## config.mk

```make
export PLATFORM = asap7
export DESIGN_NAME = inst_mem_loader
export DESIGN_NICKNAME = d
export VERILOG_FILES = /design/src/rtl/inst_mem_loader_pkg.sv /design/src/rtl/inst_mem_loader_byte_packer.sv /design/src/rtl/inst_mem_loader.sv
export SDC_FILE = /design/constraint.sdc
export NUM_CORES = 1
export LEC_CHECK = 0
export BUFFER_PORTS_ARGS = -buffer_cell BUFx4_ASAP7_75t_R
export CORE_MARGIN = 2
export CORE_UTILIZATION = 49
export CORNER = TC
export CTS_CLUSTER_SIZE = 28
export DETAILED_ROUTE_END_ITERATION = 12
export PLACE_DENSITY = 0.75
export SLEW_MARGIN = 20
export SYNTH_ARGS = -nofsm -noshare
export SYNTH_HDL_FRONTEND = slang
export SYNTH_HIERARCHICAL = 1
export SYNTH_MINIMUM_KEEP_SIZE = 0
export SYNTH_SLANG_ARGS = --single-unit
```

## constraint.sdc

```tcl
# times in ps, capacitances in fF
create_clock -name clock -period 350 [get_ports clock]
set_input_delay 52.5 -clock clock [delete_from_list [all_inputs] [get_ports clock]]
set_output_delay 52.5 -clock clock [all_outputs]
set_load 2 [all_outputs]
```

## src/rtl/inst_mem_loader_pkg.sv

```systemverilog
// inst_mem_loader_pkg: state encoding and word geometry shared by the program loader.
package inst_mem_loader_pkg;
    typedef enum logic [2:0] {IDLE, RECV, WRITE, DONE, ERROR} state_t;
    localparam int WORD_BITS = 32;
    localparam int BYTES_PER_WORD = WORD_BITS / 8;
endpackage

```

## src/rtl/inst_mem_loader_byte_packer.sv

```systemverilog
// inst_mem_loader_byte_packer: little-endian byte-lane insert register with a 2-bit lane counter.
module inst_mem_loader_byte_packer
    import inst_mem_loader_pkg::*;
(
    input  logic                 clock,
    input  logic                 reset,
    input  logic                 clear,
    input  logic                 load_en,
    input  logic [7:0]           byte_in,
    output logic [WORD_BITS-1:0] word,
    output logic                 full
);
    logic [1:0]           r_lane;
    logic [WORD_BITS-1:0] r_word;

    always_ff @(posedge clock) begin
        if (reset) begin
            r_lane <= '0;
            r_word <= '0;
        end else if (clear) begin
            r_lane <= '0;
        end else if (load_en) begin
            r_word[{r_lane, 3'b000} +: 8] <= byte_in;
            r_lane                        <= r_lane + 2'd1;
        end
    end

    // full flags the load that completes the word, so the FSM can leave RECV on that same edge
    assign word = r_word;
    assign full = load_en && (r_lane == 2'(BYTES_PER_WORD - 1));
endmodule

```

## src/rtl/inst_mem_loader.sv

```systemverilog
// inst_mem_loader: packs a byte stream into words and drives the instruction-memory write port.
module inst_mem_loader
    import inst_mem_loader_pkg::*;
#(
    parameter int XLEN      = 32,
    parameter int ILEN      = 32,
    parameter int MEM_SIZE  = 1024,
    parameter int BASE_ADDR = 0
) (
    input  logic            clock,
    input  logic            reset,
    input  logic            start,
    input  logic [XLEN-1:0] length,
    input  logic [7:0]      byte_in,
    input  logic            byte_valid,
    output logic            byte_ready,
    output logic [XLEN-1:0] mem_addr,
    output logic [ILEN-1:0] mem_wdata,
    output logic            mem_write_en,
    output logic            busy,
    output logic            done,
    output logic            error
);
    localparam logic [XLEN-1:0] LIMIT = XLEN'(MEM_SIZE - BASE_ADDR);
    localparam logic [XLEN-1:0] STEP  = XLEN'(BYTES_PER_WORD);
    localparam logic [XLEN-1:0] BASE  = XLEN'(BASE_ADDR);

    state_t          r_state;
    logic            r_ready;
    logic            r_we;
    logic            r_busy;
    logic            r_done;
    logic            r_error;
    logic [XLEN-1:0] r_addr;
    logic [XLEN-1:0] r_remaining;
    logic            w_xfer;
    logic            w_full;
    logic            w_bad;
    logic [ILEN-1:0] w_word;

    assign w_xfer = byte_valid && r_ready;
    assign w_bad  = (length[1:0] != 2'b00) || (length > LIMIT);

    inst_mem_loader_byte_packer u_packer (
        .clock   (clock),
        .reset   (reset),
        .clear   (r_state == WRITE),
        .load_en (w_xfer),
        .byte_in (byte_in),
        .word    (w_word),
        .full    (w_full)
    );

    always_ff @(posedge clock) begin
        if (reset) begin
            r_state     <= IDLE;
            r_ready     <= 1'b0;
            r_we        <= 1'b0;
            r_busy      <= 1'b0;
            r_done      <= 1'b0;
            r_error     <= 1'b0;
            r_addr      <= BASE;
            r_remaining <= '0;
        end else begin
            r_we <= 1'b0;
            case (r_state)
                IDLE, DONE, ERROR: begin
                    if (start) begin
                        r_addr      <= BASE;
                        r_remaining <= length;
                        r_done      <= length == '0;
                        r_error     <= length != '0 && w_bad;
                        r_state     <= length == '0 ? DONE : (w_bad ? ERROR : RECV);
                        r_ready     <= length != '0 && !w_bad;
                        r_busy      <= length != '0 && !w_bad;
                    end
                end
                RECV: begin
                    if (w_full) begin
                        r_state <= WRITE;
                        r_ready <= 1'b0;
                        r_we    <= 1'b1;
                    end
                end
                WRITE: begin
                    r_addr      <= r_addr + STEP;
                    r_remaining <= r_remaining - STEP;
                    r_state     <= r_remaining == STEP ? DONE : RECV;
                    r_ready     <= r_remaining != STEP;
                    r_busy      <= r_remaining != STEP;
                    r_done      <= r_remaining == STEP;
                end
                default: r_state <= IDLE;
            endcase
        end
    end

    assign byte_ready   = r_ready;
    assign mem_addr     = r_addr;
    assign mem_wdata    = w_word;
    assign mem_write_en = r_we;
    assign busy         = r_busy;
    assign done         = r_done;
    assign error        = r_error;
endmodule

```

==> summary.txt, run 1 <==
Status
  – Status: finished clean

Die
  – Die Width: about 17 µm
  – Die area: roughly 280 µm²
  – Row Count: 46
  – Area of the core: approximately 160 µm²
  – Initial Utilization: 0.508
  – Io pins: ~110
  – Die height: between 15 and 20 µm

STA
  – Final hold vios: 0
  – Layout Skew: a little over 5 ps
  – Setup violators final: 0
  – Ratio of final minimum period to clock period: 0.970
  – Unrepaired setup endpoints after global routing: yes
  – F_max: between 2 and 3 GHz
  – Slew margin rel.: 0.679
  – Final worst setup slack: approximately 11 ps
  – Slew @ Worst Pin: just over 100 ps
  – Period minus WS final: between 300 and 400 ps
  – Max-slew violation count: 0

Drt
  – DRT Pass-1 Iters: 4
  – Total number of vias: 6410
  – Wire per inst: 2.20 µm
  – DRT Wirelength: 1900 µm
  – DRT iter0 DRCs: around 170
  – Routed vias/inst: 7.43
  – Post-DRT Antenna Nets: 0
  – DRC: 0

CTS
  – # H-tree levels: 3
  – TritonCTS clock tree: built
  – CTS buffer count: 9
  – Cts repair resizes: 0
  – Root Driver: BUFx4
  – Clock sink count: roughly 100
  – Cts hold-fix bufs: 0
  – Clock transition at the registers of the reported paths: ~30 ps
  – Worst skew pair latency: 68 ps
  – CTS Buffer Depth: 2

Synthesis
  – Seq/Total Area, Yosys: 0.377
  – Yosys cell types: 37
  – Cell count after synthesis: 651
  – Dominant cell by count in the synthesized netlist: DFFHQNx1
  – Syn avg cell area: roughly 0.12 µm²
  – Post-synth top area cell: DFFHQNx1
  – Ranking of synthesized cells by area: DFFHQNx1, OR3x1, AOI21x1
  – Synth warn: 33
  – Synthesized area: 80.5 µm²
  – Ys async rst share: 0
  – Seq cells post-synth: around 100
  – Main synth FF type: DFFHQNx1
  – Area share of the largest cell type after synthesis: 0.377
  – Synth top cells by count: DFFHQNx1, INVx1, OR3x1

Worst setup path
  – CP Capture Type: flip-flop
  – Crit-path max FO: 5
  – Worst R2R Setup Slack: 11 ps
  – Critical path launch point type: flip-flop
  – Critical Path RT: between 400 and 500 ps
  – Critical path start-end classification: reg -> reg
  – WP data arrival: 392 ps

Place
  – GP Congestion: between 0.5 and 0.6
  – Placed cells: about 850
  – Pre-CTS WS: between 5 and 6 ps
  – # port buffers: 110
  – DP HPWL: approximately 1500 µm

Pwr
  – Worst-case vdd ir drop: 0.00341 V
  – Static Leakage: 98.0 nW
  – Pwr dens: roughly 10000 nW/µm²

Finish
  – Nets: between 800 and 900
  – Layout cell share with drive strength beyond 1: 0.335
  – Area Growth Syn to Fin: 19.4%
  – Util after Layout: 0.607
  – Final Non-Filler Cells: roughly 860
  – Antenna Diode Count: 0

Worst hold path
  – Hold Path Class: in -> reg

GRT
  – Largest net degree at the start of global routing: 33
  – Vias in the first global route: between 6k and 7k
  – First-pass GRT wire length: roughly 3000 µm
  – GR Util All Layers: 0.0803
  – Grt total ovfl: 0

Flow run
  – Maxcap violations: 0
## stage by stage
stage / TNS [ps] / instance area, µm² / power [W] / hold WS, ps
5_1_grt: -0.382 / 96.1 / 0.000965 / 7.51
3_5_place_dp: 0 / 94.1 / 0.000743 / 62.9
6_report: 0 / 96.1 / 0.000940 / 11.4
3_3_place_gp: 0 / 94.1 / 0.000738 / 62.5
2_1_floorplan: -246 / 80.5 / 0.000683 / 59.4
4_1_cts: 0 / 95.9 / 0.000939 / 10.8
## final cells by class
cell class                      count  area, µm²
Inverter                           91       4.08
Multi-Input combinational cell    415       42.7
Clock buffer                       14       1.78
Sequential cell                   104       30.3
Timing Repair Buffer              144       14.4
Tap cell                           92       2.68
Fill cell                         897       62.2
Tie cell                            2     0.0875
Clock inverter                      1     0.0729
## critical path: stages, from the launching register on
cell and delay, ps:
DFFHQNx1 57, OR4x1 43, OR5x1 42, OR5x1 61, BUFx3 29, OR5x1 52
OR2x2 27, AOI21x1 11
## sequential cells by signal (all words and copies together), names as in the netlist
register	count
mem_write_en	1
busy	1
mem_addr	30
r_remaining	32
error	1
byte_ready	1
u_packer/r_lane	2
u_packer/word	32
r_state	3
done	1
## report_power, final
group          switching, W  internal (W)  total (W)
clock              0.000115     0.0000945   0.000210
sequential        0.0000266      0.000394   0.000421
combinational      0.000170      0.000140   0.000310
## routing by layer
layer	up-vias	wire length, µm	track usage
M7	-	0	0
M6	0	0	0
M5	0	68	0.0203
M4	83	195	0.0295
M3	403	974	0.172
M2	3402	660	0.166
M1	2522	-	-
## what timing repair did
item | 4_1_cts | 5_1_grt
setup buffers | 0 | 2
endpoints found under the setup margin | 0 | 3
hold endpoints to repair | 0 | 0
## path summary, 6_finish.rpt
kind | depth (start not counted) | to | startpoint
setup / recovery | 7 | mem_addr[27]$_SDFFE_PP0P_ | mem_addr[4]$_SDFFE_PP0P_
hold / removal | 3 | r_remaining[19]$_SDFFE_PP0P_ | length[19]
setup reg to reg | 7 | mem_addr[27]$_SDFFE_PP0P_ | mem_addr[4]$_SDFFE_PP0P_
hold reg to reg | 2 | u_packer/word[15]$_SDFFE_PP0P_ | u_packer/word[15]$_SDFFE_PP0P_
## kinds of logic (layout without fill, tap and decap cells)
group           after synthesis  after routing  share of synthesized area
compound gates              182            182                      0.250
flops                       104            104                      0.377
simple gates                230            230                      0.275
other cells                   1              2                   0.000544
buf+inv                     131            250                     0.0921
xor+xnor                      3              3                    0.00598
## placed cells by master (no fill, tap or decap), types with 2 or more instances in the layout
cell type	count
BUFx3	31
INVx1	86
OR3x1	63
BUFx4f	3
DFFHQNx1	104
INVx2	4
AND4x1	16
NOR3x1	5
AND4x2	2
OR2x2	12
AOI21x1	37
OA21x2	37
AO32x1	12
OR4x1	17
AO21x1	35
OR5x1	12
AND2x2	21
BUFx6f	3
XNOR2x2	2
NAND3x1	3
NOR2x1	14
AND3x1	38
TIELOx1	2
BUFx4	119
AND5x1	7
AOI22x1	3
AND3x4	2
AOI211x1	3
NAND2x1	17
OAI21x1	37
OA211x2	14
No activity file was read; power rests on OpenSTA's default activity.
==> inputs of run 2 (changes only) <==
--- a/config.mk
+++ b/config.mk
@@ -7,11 +7,10 @@
 export LEC_CHECK = 0
 export BUFFER_PORTS_ARGS = -buffer_cell BUFx4_ASAP7_75t_R
 export CORE_MARGIN = 2
-export CORE_UTILIZATION = 49
+export CORE_UTILIZATION = 35
 export CORNER = TC
 export CTS_CLUSTER_SIZE = 28
 export DETAILED_ROUTE_END_ITERATION = 12
-export PLACE_DENSITY = 0.75
 export SLEW_MARGIN = 20
 export SYNTH_ARGS = -nofsm -noshare
 export SYNTH_HDL_FRONTEND = slang
==> run 2 against run 1 <==
Effect of this change: register-to-register slack lost 6 ps; clock skew rose by 1.2 ps; largest cell class unchanged; first-iteration DRC count down 39%; die area grew 30%; clock power is 4% lower; global-route usage down 1.4 points; combinational power rose by 2%; worst hold slack got worse by 1.1 ps.
==> summary.txt, run 2 (synthesis gave the netlist of run 1 again) <==
Worst setup path
  – CP Launch Point: mem_addr[2]$_SDFFE_PP0P_
  – CP Capture Type: flip-flop
  – Critical Path RT: roughly 400 ps
  – Crit-path max FO: 8
  – Reg2reg start: mem_addr[2]$_SDFFE_PP0P_
  – Critical path launch point type: flip-flop
  – WP data arrival: 399 ps
  – Critical path start-end classification: reg -> reg

Finish
  – Antenna Diode Count: 0
  – Layout fillers: approximately 1.1k
  – Most frequent cells in the layout: BUFx4, DFFHQNx1, INVx1, OR3x1, AND3x1
  – Util after Layout: 0.434
  – Nets: between 800 and 900
  – Multi-input gate area: approximately 43 µm²
  – Layout cell share with drive strength beyond 1: 0.338
  – Register area: just over 30 µm²
  – Commonest non-fill, non-tap cell in the layout: BUFx4
  – Final Non-Filler Cells: 885
  – Area Growth Syn to Fin: 20.7%

STA
  – Unrepaired setup endpoints after global routing: yes
  – Slew margin rel.: 0.682
  – F_max: 2.89 GHz
  – Period minus WS final: approximately 350 ps
  – Setup violators final: 0
  – Slew @ Worst Pin: ~100 ps
  – Layout Skew: 6.31 ps
  – Max-slew violation count: 0
  – WHS: between 10 and 15 ps
  – Final hold vios: 0
  – Ratio of final minimum period to clock period: 0.987

Pwr
  – Worst-case vdd ir drop: approximately 0.0023 V
  – Sequential Power Share: 0.449
  – Combinational power share: 0.336
  – Pwr dens: between 9000 and 10000 nW/µm²
  – Internal Power: roughly 0.0006 W
  – Static Leakage: a little under 100 nW
  – Sw frac: 0.348
  – Clk network pwr share: 0.215
  – Psw: between 0.0003 and 0.0004 W

Drt
  – DRT iter0 DRCs: roughly 100
  – Post-DRT Antenna Nets: 0
  – DRT Pass-1 Iters: 4
  – Wire per inst: around 2.3 µm
  – DRT Wirelength: ~2000 µm
  – Total number of vias: ~6.4k
  – Routed vias/inst: 7.24
  – DRC: 0

CTS
  – Setup Fix Bufs, Post-CTS: 0
  – Clock transition at the registers of the reported paths: 33 ps
  – CTS Buffer Depth: 2
  – TritonCTS clock tree: built
  – CTS buffer count: 9
  – Cts hold-fix bufs: 0
  – Cts repair resizes: 0
  – Root Driver: BUFx4
  – Worst skew pair latency: between 60 and 70 ps
  – Clock sink count: about 100
  – # H-tree levels: 3

Die
  – Die area: 367 µm²
  – Initial Utilization: 0.360
  – Die Width: 19.2 µm
  – Io pins: 113
  – Area of the core: 224 µm²
  – Die height: approximately 19 µm
  – Row Count: 55

GRT
  – First-pass GRT wire length: between 3000 and 4000 µm
  – GR Util All Layers: 0.0659
  – Largest net degree at the start of global routing: 51
  – Vias in the first global route: between 6k and 7k
  – Grt total ovfl: 0

Flow run
  – Maxcap violations: 0

Place
  – DP HPWL: 1570 µm
  – Placed cells: about 870
  – GP Congestion: around 0.57
  – # port buffers: 110

Worst hold path
  – Hold Path Class: in -> reg
  – Worst hold start: length[19]

Status
  – Status: finished clean
## run 2: changes by cell type in the layout (fill, tap and decap cells not counted), sizes merged
cell | before | now
BUF | 158 | 159
INV | 92 | 93
CKINVDC | 0 | 2
## run 2: stage by stage
stage | setup slack, ps | area (µm²) | power (W) | TNS, ps
floorplan | -38.6 | 80.5 | 0.000683 | -246
global placement | 11.6 | 94.9 | 0.000747 | 0
detailed placement | 7.12 | 94.9 | 0.000750 | 0
CTS | 4.84 | 97.0 | 0.000940 | 0
global route | -5.61 | 97.1 | 0.000967 | -5.61
finish | 4.39 | 97.1 | 0.000937 | 0
## run 2: worst paths after layout
check	endpoint	slack [ps]	depth (start not counted)
worst max-delay path	mem_addr[27]$_SDFFE_PP0P_	4	7
worst min-delay path	r_remaining[19]$_SDFFE_PP0P_	10	3
worst max register to register	mem_addr[27]$_SDFFE_PP0P_	4	7
worst min register to register	u_packer/word[14]$_SDFFE_PP0P_	62	2
## run 2: per-layer routing
layer / up-vias / GRT usage / routed length [µm] / share of wire
M1: 2529 / - / - / -
M7: - / 0 / 0 / 0
M2: 3412 / 0.141 / 773 / 0.38
M4: 86 / 0.0224 / 171 / 0.085
M6: 0 / 0 / 0 / 0
M3: 376 / 0.136 / 987 / 0.49
M5: 0 / 0.0194 / 85 / 0.042
## run 2: area by class of cell
class,instances,share of cell area
multi-input cells,415,0.440
repair buffers,147,0.150
inverters,91,0.0420
clock inverters,4,0.00841
clock buffers,12,0.0135
tie cells,2,0.000901
flip-flops and latches,104,0.312
well taps,110,0.0330
## run 2: power groups by stage
stage                     logic [W]  registers, W  clock network, W
final                      0.000315      0.000421          0.000202
after global routing       0.000330      0.000423          0.000215
after CTS                  0.000314      0.000421          0.000205
after detailed placement   0.000313      0.000437                 0
after global placement     0.000311      0.000436                 0
after floorplan            0.000247      0.000436                 0
## run 2: critical path, stage by stage, from the launching register on
cell and delay [ps]:
DFFHQNx1 58, OR4x1 42, OR5x1 47, OR5x1 57
BUFx3 30, OR5x1 55, OR2x2 29, AOI21x1 11
==> inputs of run 3 (changes only) <==
--- a/config.mk
+++ b/config.mk
@@ -5,6 +5,7 @@
 export SDC_FILE = /design/constraint.sdc
 export NUM_CORES = 1
 export LEC_CHECK = 0
+export ABC_AREA = 1
 export BUFFER_PORTS_ARGS = -buffer_cell BUFx4_ASAP7_75t_R
 export CORE_MARGIN = 2
 export CORE_UTILIZATION = 35
==> run 3 against run 2 <==
Effect of this change: die area up 21%; first-iteration DRC count increased by 2.9%; final area up 19%; wire length grew 11%; clock skew grew 0.60 ps; non-clock buffer count decreased by 25; critical path depth rose by 1; largest power group is now combinational cells; highest routed layer unchanged.
==> summary.txt, run 3 <==
STA
  – Period minus WS final: just over 300 ps
  – Setup tns final: 0 ps
  – Slew @ Worst Pin: 108 ps
  – Slew margin rel.: 0.661
  – WHS: roughly 8.1 ps
  – Final hold vios: 0
  – Layout Skew: a little under 7 ps
  – Max-slew violation count: 0
  – F_max: roughly 3.3 GHz
  – Unrepaired setup endpoints after global routing: no
  – Setup violators final: 0
  – Ratio of final minimum period to clock period: 0.877

Pwr
  – Static Leakage: about 100 nW
  – Sequential Power Share: 0.334
  – Psw: 0.000714 W
  – Sw frac: 0.476
  – Worst-case vdd ir drop: about 0.0040 V
  – Clk network pwr share: 0.126
  – Pwr dens: about 13000 nW/µm²
  – Combinational power share: 0.540
  – Internal Power: ~0.0008 W

Synthesis
  – Main combinational cell family by area after synthesis: simple AND/OR/NAND/NOR gates
  – Post-synthesis xor/xnor area fraction: 0.00629
  – Dominant cell by count in the synthesized netlist: INVx1
  – Yosys cell types: 38
  – Seq cells post-synth: between 100 and 150
  – Ranking of synthesized cells by area: DFFHQNx1, AOI21x1, NAND2x1
  – Seq/Total Area, Yosys: 0.298
  – Adder-Cell Fraction of Synth Area: 0
  – Area share of the largest cell type after synthesis: 0.298
  – Synth warn: 33
  – Post-synth top area cell: DFFHQNx1
  – Syn avg cell area: 0.122 µm²
  – Synthesized area: a little over 100 µm²
  – Cell count after synthesis: 834
  – Area fraction in and, or, nand and nor cells after synthesis: 0.348
  – Compound-gate portion of the synthesized area: 0.250
  – Synth top cells by count: INVx1, DFFHQNx1, NAND2x1
  – Ys async rst share: 0
  – Main synth FF type: DFFHQNx1

Die
  – Initial Utilization: 0.358
  – Die height: roughly 21 µm
  – Die area: between 400 and 500 µm²
  – Area of the core: 285 µm²
  – Row Count: 62
  – Io pins: ~110
  – Die Width: between 20 and 25 µm

Worst setup path
  – Critical Path Slowest Stage Cell: DFFHQNx1
  – Crit-path max FO: 32
  – Most used cell, CP: AO21x1
  – Crit-path cells: INVx2 > AO21x1 > OA21x2 > NAND2x2 > INVx4 > AO21x1 > OAI21x1 > AOI21x1
  – Delay-heaviest family, CP: compound AO/OA/AOI/OAI gates
  – Worst path bufs/invs: 2
  – WP data arrival: ~360 ps
  – CP Capture Type: flip-flop
  – Critical Path RT: between 400 and 500 ps
  – Critical path launch point type: flip-flop
  – Critical path start-end classification: reg -> reg
  – CP peak stage delay: about 68 ps

Drt
  – Total number of vias: just over 7k
  – DRC: 0
  – DRT Wirelength: between 2000 and 2500 µm
  – Post-DRT Antenna Nets: 0
  – DRT iter0 DRCs: about 110
  – Wire per inst: about 2.1 µm
  – DRT Pass-1 Iters: 4
  – Routed vias/inst: approximately 6.7

GRT
  – Vias in the first global route: between 6k and 7k
  – Largest net degree at the start of global routing: 56
  – First-pass GRT wire length: approximately 3500 µm
  – GR Util All Layers: 0.0615
  – Grt total ovfl: 0

CTS
  – Cts repair resizes: 0
  – Clock sink count: roughly 100
  – Root Driver: BUFx4
  – Cts hold-fix bufs: 0
  – CTS Buffer Depth: 2
  – CTS buffer count: 9
  – Worst skew pair latency: roughly 70 ps
  – # H-tree levels: 3
  – TritonCTS clock tree: built
  – Setup Fix Bufs, Post-CTS: 0
  – Clock transition at the registers of the reported paths: 35 ps

Finish
  – Nets: 971
  – Final Non-Filler Cells: 1056
  – Area Growth Syn to Fin: 13.6%
  – Layout cell share with drive strength beyond 1: 0.248
  – Cell area after layout: 116 µm²
  – Commonest non-fill, non-tap cell in the layout: BUFx4
  – Most frequent cells in the layout: BUFx4, INVx1, DFFHQNx1, NAND2x1, AOI21x1
  – Antenna Diode Count: 0

Status
  – Status: finished clean

Flow run
  – Maxcap violations: 0

Worst hold path
  – Hold Path Class: in -> reg

Place
  – Post-DP Area: between 100 and 150 µm²
  – DP HPWL: 1720 µm
  – GP Congestion: between 0.5 and 0.6
  – Placed cells: 1040
  – # port buffers: 110
[run 3: metrics by stage]
stage	power [W]	util	setup slack, ps
floorplan	0.00127	-	29.4
global placement	0.00133	0.400	46.7
detailed placement	0.00133	0.400	43.3
CTS	0.00151	0.406	41.8
global route	0.00157	0.406	29.3
finish	0.00150	0.406	43.1
[run 3: tightest hold or removal path, stage by stage]
cell,delay (ps)
BUFx4,23
AOI22x1,12
AOI21x1,9
[run 3: kinds of logic after synthesis]
kind of cell	after synthesis
AND/OR/NAND/NOR	339
flip-flops	104
other	1
AO/OA/AOI/OAI	223
XOR/XNOR	4
buffers and inverters	163
[run 3: final timing paths]
path / cells after the start / start / end / slack (ps)
hold / removal: 3 / length[15] / r_remaining[15]$_SDFFE_PP0P_ / 8
setup reg to reg: 8 / r_state[1]$_SDFFE_PP0P_ / r_remaining[19]$_SDFFE_PP0P_ / 43
setup / recovery: 8 / r_state[1]$_SDFFE_PP0P_ / r_remaining[19]$_SDFFE_PP0P_ / 43
hold reg to reg: 3 / u_packer/word[1]$_SDFFE_PP0P_ / u_packer/word[1]$_SDFFE_PP0P_ / 62
[run 3: area by class of cell]
type	count	area, µm²
clock buffer	10	1.04
clock inverter	6	0.714
fill	1486	169
inverter	122	5.64
multi-input combinational	566	61.6
sequential	104	30.3
tap	124	3.62
tie	2	0.0875
timing repair buffer	122	12.7
[run 3: power groups by stage]
stage	sequential, W	clock [W]	combinational [W]
after floorplan	0.000511	0	0.000756
after global placement	0.000518	0	0.000813
after detailed placement	0.000518	0	0.000815
after CTS	0.000501	0.000195	0.000817
after global routing	0.000505	0.000207	0.000854
final	0.000501	0.000189	0.000810
[run 3: metal layers]
layer,routed length [µm],track usage,share of wire,vias to the layer above
M5,49,0.0119,0.022,0
M1,-,-,-,2917
M7,0,0,0,-
M6,0,0,0,0
M2,971,0.147,0.43,3856
M3,1040,0.117,0.46,245
M4,183,0.0241,0.082,55
